[src/rtl/pcpi_cmd_master.sv]
`default_nettype none
// ============================================================================
// Module   : pcpi_cmd_master
// Function : PCPI initiator; issues a streamed command to a coprocessor and
//            returns its result (or a timeout error) on a response stream.
// Revision : 1.0 - initial release
// ============================================================================
module pcpi_cmd_master #(
  parameter int DATA_WIDTH = 32,
  parameter int TIMEOUT    = 16
) (
  input  logic                  clk,
  input  logic                  reset,
  input  logic                  cmd_valid,
  output logic                  cmd_ready,
  input  logic [31:0]           cmd_insn,
  input  logic [DATA_WIDTH-1:0] cmd_rs1,
  input  logic [DATA_WIDTH-1:0] cmd_rs2,
  output logic                  pcpi_valid,
  output logic [31:0]           pcpi_insn,
  output logic [DATA_WIDTH-1:0] pcpi_rs1,
  output logic [DATA_WIDTH-1:0] pcpi_rs2,
  input  logic                  pcpi_wr,
  input  logic [DATA_WIDTH-1:0] pcpi_rd,
  input  logic                  pcpi_wait,
  input  logic                  pcpi_ready,
  output logic                  rsp_valid,
  input  logic                  rsp_ready,
  output logic [DATA_WIDTH-1:0] rsp_rd,
  output logic                  rsp_wr,
  output logic                  rsp_err,
  output logic                  busy
);

  localparam int                 c_TIMER_W    = $clog2(TIMEOUT) + 1;
  localparam logic [c_TIMER_W-1:0] c_TIMER_LAST = c_TIMER_W'(TIMEOUT - 1);

  typedef enum logic [1:0] {
    S_IDLE  = 2'd0,
    S_ISSUE = 2'd1,
    S_RESP  = 2'd2
  } state_t;

  state_t                  r_state, w_state_nxt;
  logic [c_TIMER_W-1:0]    r_timer, w_timer_nxt;
  logic                    r_cmd_ready, w_cmd_ready_nxt;
  logic                    r_pcpi_valid, w_pcpi_valid_nxt;
  logic [31:0]             r_pcpi_insn, w_pcpi_insn_nxt;
  logic [DATA_WIDTH-1:0]   r_pcpi_rs1, w_pcpi_rs1_nxt;
  logic [DATA_WIDTH-1:0]   r_pcpi_rs2, w_pcpi_rs2_nxt;
  logic                    r_rsp_valid, w_rsp_valid_nxt;
  logic [DATA_WIDTH-1:0]   r_rsp_rd, w_rsp_rd_nxt;
  logic                    r_rsp_wr, w_rsp_wr_nxt;
  logic                    r_rsp_err, w_rsp_err_nxt;

  always_ff @(posedge clk or posedge reset) begin
    if (reset) begin
      r_state      <= S_IDLE;
      r_timer      <= '0;
      r_cmd_ready  <= 1'b0;
      r_pcpi_valid <= 1'b0;
      r_pcpi_insn  <= '0;
      r_pcpi_rs1   <= '0;
      r_pcpi_rs2   <= '0;
      r_rsp_valid  <= 1'b0;
      r_rsp_rd     <= '0;
      r_rsp_wr     <= 1'b0;
      r_rsp_err    <= 1'b0;
    end else begin
      r_state      <= w_state_nxt;
      r_timer      <= w_timer_nxt;
      r_cmd_ready  <= w_cmd_ready_nxt;
      r_pcpi_valid <= w_pcpi_valid_nxt;
      r_pcpi_insn  <= w_pcpi_insn_nxt;
      r_pcpi_rs1   <= w_pcpi_rs1_nxt;
      r_pcpi_rs2   <= w_pcpi_rs2_nxt;
      r_rsp_valid  <= w_rsp_valid_nxt;
      r_rsp_rd     <= w_rsp_rd_nxt;
      r_rsp_wr     <= w_rsp_wr_nxt;
      r_rsp_err    <= w_rsp_err_nxt;
    end
  end

  always_comb begin
    w_state_nxt      = r_state;
    w_timer_nxt      = r_timer;
    w_cmd_ready_nxt  = r_cmd_ready;
    w_pcpi_valid_nxt = r_pcpi_valid;
    w_pcpi_insn_nxt  = r_pcpi_insn;
    w_pcpi_rs1_nxt   = r_pcpi_rs1;
    w_pcpi_rs2_nxt   = r_pcpi_rs2;
    w_rsp_valid_nxt  = r_rsp_valid;
    w_rsp_rd_nxt     = r_rsp_rd;
    w_rsp_wr_nxt     = r_rsp_wr;
    w_rsp_err_nxt    = r_rsp_err;

    case (r_state)
      S_IDLE: begin
        // cmd_ready comes up on the first edge after reset release
        w_cmd_ready_nxt = 1'b1;
        if (cmd_valid && r_cmd_ready) begin
          w_pcpi_insn_nxt  = cmd_insn;
          w_pcpi_rs1_nxt   = cmd_rs1;
          w_pcpi_rs2_nxt   = cmd_rs2;
          w_timer_nxt      = '0;
          w_cmd_ready_nxt  = 1'b0;
          w_pcpi_valid_nxt = 1'b1;
          w_state_nxt      = S_ISSUE;
        end
      end

      S_ISSUE: begin
        // completion outranks both wait and an expiring timer
        if (pcpi_ready) begin
          w_rsp_rd_nxt     = pcpi_rd;
          w_rsp_wr_nxt     = pcpi_wr;
          w_rsp_err_nxt    = 1'b0;
          w_pcpi_valid_nxt = 1'b0;
          w_rsp_valid_nxt  = 1'b1;
          w_state_nxt      = S_RESP;
        end else if (pcpi_wait) begin
          w_timer_nxt = '0;
        end else if (r_timer == c_TIMER_LAST) begin
          w_rsp_rd_nxt     = '0;
          w_rsp_wr_nxt     = 1'b0;
          w_rsp_err_nxt    = 1'b1;
          w_pcpi_valid_nxt = 1'b0;
          w_rsp_valid_nxt  = 1'b1;
          w_state_nxt      = S_RESP;
        end else if (!(&r_timer)) begin
          w_timer_nxt = r_timer + 1'b1;
        end
      end

      S_RESP: begin
        if (rsp_ready) begin
          w_rsp_valid_nxt = 1'b0;
          w_cmd_ready_nxt = 1'b1;
          w_state_nxt     = S_IDLE;
        end
      end

      default: begin
        w_state_nxt = S_IDLE;
      end
    endcase
  end

  assign cmd_ready  = r_cmd_ready;
  assign pcpi_valid = r_pcpi_valid;
  assign pcpi_insn  = r_pcpi_insn;
  assign pcpi_rs1   = r_pcpi_rs1;
  assign pcpi_rs2   = r_pcpi_rs2;
  assign rsp_valid  = r_rsp_valid;
  assign rsp_rd     = r_rsp_rd;
  assign rsp_wr     = r_rsp_wr;
  assign rsp_err    = r_rsp_err;
  assign busy       = (r_state != S_IDLE);

endmodule
`default_nettype wire

[config.mk]
export PLATFORM = ihp-sg13g2
export DESIGN_NAME = pcpi_cmd_master
export DESIGN_NICKNAME = d
export VERILOG_FILES = /design/src/rtl/pcpi_cmd_master.sv
export SDC_FILE = /design/constraint.sdc
export NUM_CORES = 1
export LEC_CHECK = 0
export BUFFER_PORTS_ARGS = -buffer_cell sg13g2_buf_1
export CORE_ASPECT_RATIO = 1.2
export CORE_MARGIN = 25
export CORE_UTILIZATION = 40
export DETAILED_ROUTE_END_ITERATION = 12
export PLACE_DENSITY_LB_ADDON = 0.25
export SKIP_LAST_GASP = 1
export SYNTH_ARGS = -nofsm -noshare
export SYNTH_HDL_FRONTEND = slang
export SYNTH_SLANG_ARGS = --single-unit
[constraint.sdc]
create_clock -name clk -period 4.8 [get_ports clk]
set_input_delay 1.44 -clock clk [delete_from_list [all_inputs] [get_ports clk]]
set_output_delay 1.44 -clock clk [all_outputs]
set_load 0.01 [all_outputs]
[Word-level counts from Yosys, hierarchy flattened]
Cells that the tools add are included.
Widths: inputs -> output; s select.
Word-level totals
  register bits after elaboration: 140
  bits of input ports: 135
  output and inout bits: 134
  logic and storage cells: 68
Operators by class
  $add $sub $neg: 1
  equality and inequality tests: 11
  multiplexer cells: 30
  reduce and logical (&&, ||, !) cells: 15
Operator list (number)
  $mux 32: 3
  $mux 5: 5
  $mux 1: 12
  $ne 3x3->1 const B: 4
  $reduce_and 4->1: 3
  $mux 2: 5
  $pmux 5 s2: 1
  $reduce_and 5->1: 2
  $reduce_bool 2->1: 5
  $ne 2x2->1 const B: 3
  $pmux 1 s2: 3
  $pmux 2 s3: 1
  $add 5x1->5 const B: 1
  $eq 5x4->1 const B: 1
  $reduce_and 2->1: 2
  $reduce_and 3->1: 1
  $eq 2x1->1 const B: 1
  $eq 2x2->1 const B: 1
  $logic_not 2->1: 1
  $ne 2x1->1 const B: 1
  $logic_and 1x1->1: 1

[Longest topological paths before layout]
  depth after elaboration: 6
  gate-level depth with buffers: 6
  depth with buffers taken out: 4

[Worst setup path before layout]
OpenSTA, ideal clock, no wires.
  path kind: input to register
  start point: input port cmd_valid
  end point: register r_pcpi_rs2[10] (netlist: pcpi_rs2[10])
  library setup time: 0.122 ns
  data arrival time: 1.971 ns
  data required time: 4.678 ns
  setup slack: 2.707 ns
  stages: 5
  buffers on the path: 3
  cells stage by stage: and3_1 > buf_4 > buf_8 > buf_8 > mux2_1
Between the ends
  word-level cells in the longest chain between the ends: 2
RTL lines
  start: declaration: RTL line 14  | input logic cmd_valid,
  $logic_and 1x1->1: RTL line 101  | if (cmd_valid && r_cmd_ready) begin
  $reduce_and 2->1 (no source line)
  end signal: assignment: RTL line 76  | r_pcpi_rs2 <= w_pcpi_rs2_nxt;
  end: declaration: RTL line 50  | logic [DATA_WIDTH-1:0] r_pcpi_rs2, w_pcpi_rs2_nxt;
Every way passes these cells.
A chain may end at the register's enable or synchronous reset.

[Worst setup path in the final report]
  start point: input port cmd_valid
  end point: register r_pcpi_rs2[16] (netlist: pcpi_rs2[16])
Same word-level chain as after synthesis.

==> summary.txt <==
Synthesized cell area: 10050 um^2
Number of global-route vias before repair: 4540
Pwr Density: 371.6 nW/um^2
Drt pass-1 iters: 4
Crit-path most repeated cell: buf_1
Failing checks: max-fanout violations
Clk_skew: 0.004078 ns
FP Rows: 45
Max-fanout violation count: 1
Combinational cell fraction of total power: 0.217
GR Overflow Total: 0
Initial antenna violation count: 0
Synth Net Count: 503
Leakage power: 790.3 nW
Top FF cell, synth: dfrbpq_1
Worst Setup End Kind: register
GP Congestion: 0.5942
Clk sink count: 140
Top post-synthesis cells by area: dfrbpq_1 68%, mux2_1 17%, a21o_1 4.2%
Root Driver: buf_8
Hold_buf cts: 0
Fin nets: 847
Avg Cell Area, Syn: 27.30 um^2
Crit-path slowest cell: and3_1
# Max-Cap Violations: 0
P_sw: 1.124 mW
Fin. Hold Viols: 0
CTS buffer count: 49
Cells after DPL: 661
Internal Power: 3.923 mW
Tap Count: 0
DR vias: 3920
Placed Area: 12010 um^2
PortBufs: 268
Crit path required time: 5.04 ns
Layout cell share with drive strength beyond 1: 0.07341
Synth unique cells: 23
Post-DRT Antenna Nets: 0
Initial DRC count: 135
Final period util: 0.5524
Part of the power in the clock network: 0.278
Rel. slew slack: 0.8996
Crit Path Class: in -> reg
Max stage delay on crit path: 0.25 ns
Fin util: 0.5545
Clk pin slew, worst setup/hold paths: 0.03 ns
WL/cell: 33.90 um
Synth Warn #: 1
Seq pwr share: 0.504
Worst hold slack: 0.2889 ns
Area occupied by multi-input gates: 2869 um^2
Final wirelength: 24.48 mm
Register Area: 6858 um^2
Resized Gates After CTS: 0
Crit-path cells: buf_1, and3_1, buf_1, buf_1, buf_1, buf_1, mux2_1
Area of the core: 24490 um^2
Die Y: 223.6 um
First-pass GRT wire length: 36.10 mm
Die width: 194.7 um
Unrepaired setup endpoints after global routing: no
Crit Path Max Fanout: 8
Filler cells: 1257
Peak supply drop: 0.003745 V
Max-slew violations: 0
Largest net degree at the start of global routing: 17
Final setup viols: 0
Ant diodes: 0
CP Launch Type: input pin
Hold Crit Class: reg -> reg
Die area: 43540 um^2
Cell count after synthesis: 368
Seq cells post-synth: 140
Most common cell in the netlist: dfrbpq_1
Sw Ratio: 0.2226
Sequential element share of the synthesized area: 0.6826
Gr usage total: 0.07484
Arr. time, crit path: 2.90 ns
CTS H-tree lvls: 5
Top cells by count, synth: 140 x dfrbpq_1, 96 x mux2_1, 34 x and2_1
Final setup TNS: 0 ns
Clk buf depth: 3
Drt via density: 5.429
Synth-to-layout area growth: 35.18%
Final Cell Area: 13580 um^2
Tmin final: 2.651 ns
Dpl hpwl: 20.38 mm
Drc violations: 0
Starting Density: 0.4102
Clock insertion delay at the later pin of the skew report: 0.36 ns
Max Clock Freq: 377.1 MHz
Post-synth top area share: 0.6826
Cell taking the most area after synthesis: dfrbpq_1
CTS tree: done
Status: finished, violations left
Final cell count without fillers: 722
I/O pin count: 269
Setup bufs post-CTS: 0
Slew @ Worst Pin: 0.2518 ns
worst max-delay path: cells and delay by family:
kind          cells  cell delay [ns]
mux               1             0.21
buf+inv           5             0.99
simple gates      1             0.25
registers in the layout, summed over array words and instances, names as in the netlist:
name        flops
rsp_err         1
rsp_wr          1
pcpi_rs2       32
rsp_rd         32
pcpi_insn      32
r_timer         5
rsp_valid       1
cmd_ready       1
pcpi_rs1       32
r_state         2
pcpi_valid      1
kinds of logic after synthesis:
kind of cell,count (synthesis),share of synthesized area
DFF,140,0.6826
muxes,96,0.1733
and+or+nand+nor,65,0.06049
AOI/OAI and AO/OA,44,0.05164
buffers and inverters,23,0.03196
layout by cell type, fill, tap and decap left out:
cell type,count
dfrbpq_1,140
nand2b_1,6
buf_8,33
inv_1,17
and3_1,2
o21ai_1,5
nor2_2,1
nand3_1,4
a21oi_1,6
and4_1,1
buf_16,16
a21o_1,33
nand4_1,1
buf_2,1
buf_1,310
nand3b_1,1
nor2b_1,2
nor3_2,1
or3_2,1
and2_1,34
nand2_1,3
mux2_1,96
nor2_1,5
nor3_1,3
layout make-up:
class | instances | share of cell area
timing repair buffer | 311 | 0.1663
multi-input combinational | 205 | 0.2112
inverter | 5 | 0.002004
clock inverter | 12 | 0.004809
clock buffer | 49 | 0.1107
sequential | 140 | 0.5049
metal layers:
metal / wire [um] / GRT usage
Metal2: 12780 / 0.1795
Metal3: 11500 / 0.1253
Metal4: 199 / 0
Metal5: 0 / 0
worst paths after layout:
kind / start / endpoint / slack (ns) / depth (start not counted)
max in group asynchronous: reset / pcpi_insn[16] / 2.45 / 6
min in group asynchronous: reset / rsp_rd[0] / 1.42 / 2
min: r_timer[4] / r_timer[4] / 0.29 / 1
max: cmd_valid / pcpi_rs2[16] / 2.15 / 7
max reg2reg: r_state[0] / pcpi_rs2[16] / 2.90 / 7
min reg2reg: r_timer[4] / r_timer[4] / 0.29 / 1
per-stage QoR:
stage	worst slack (ns)	power, mW
after CTS	2.131	5.108
after detailed placement	1.732	3.687
after floorplan	0.7629	3.217
after global placement	1.791	3.669
final	2.149	5.048
after global routing	2.043	5.289
power by group through the flow:
stage	Clock (mW)	Combinational, mW	Sequential [mW]
6_report	1.41	1.10	2.55
4_1_cts	1.43	1.13	2.55
5_1_grt	1.49	1.20	2.60
3_5_place_dp	0	1.13	2.56
2_1_floorplan	0	0.577	2.64
3_3_place_gp	0	1.12	2.55
(Power assumes the default switching activity.)
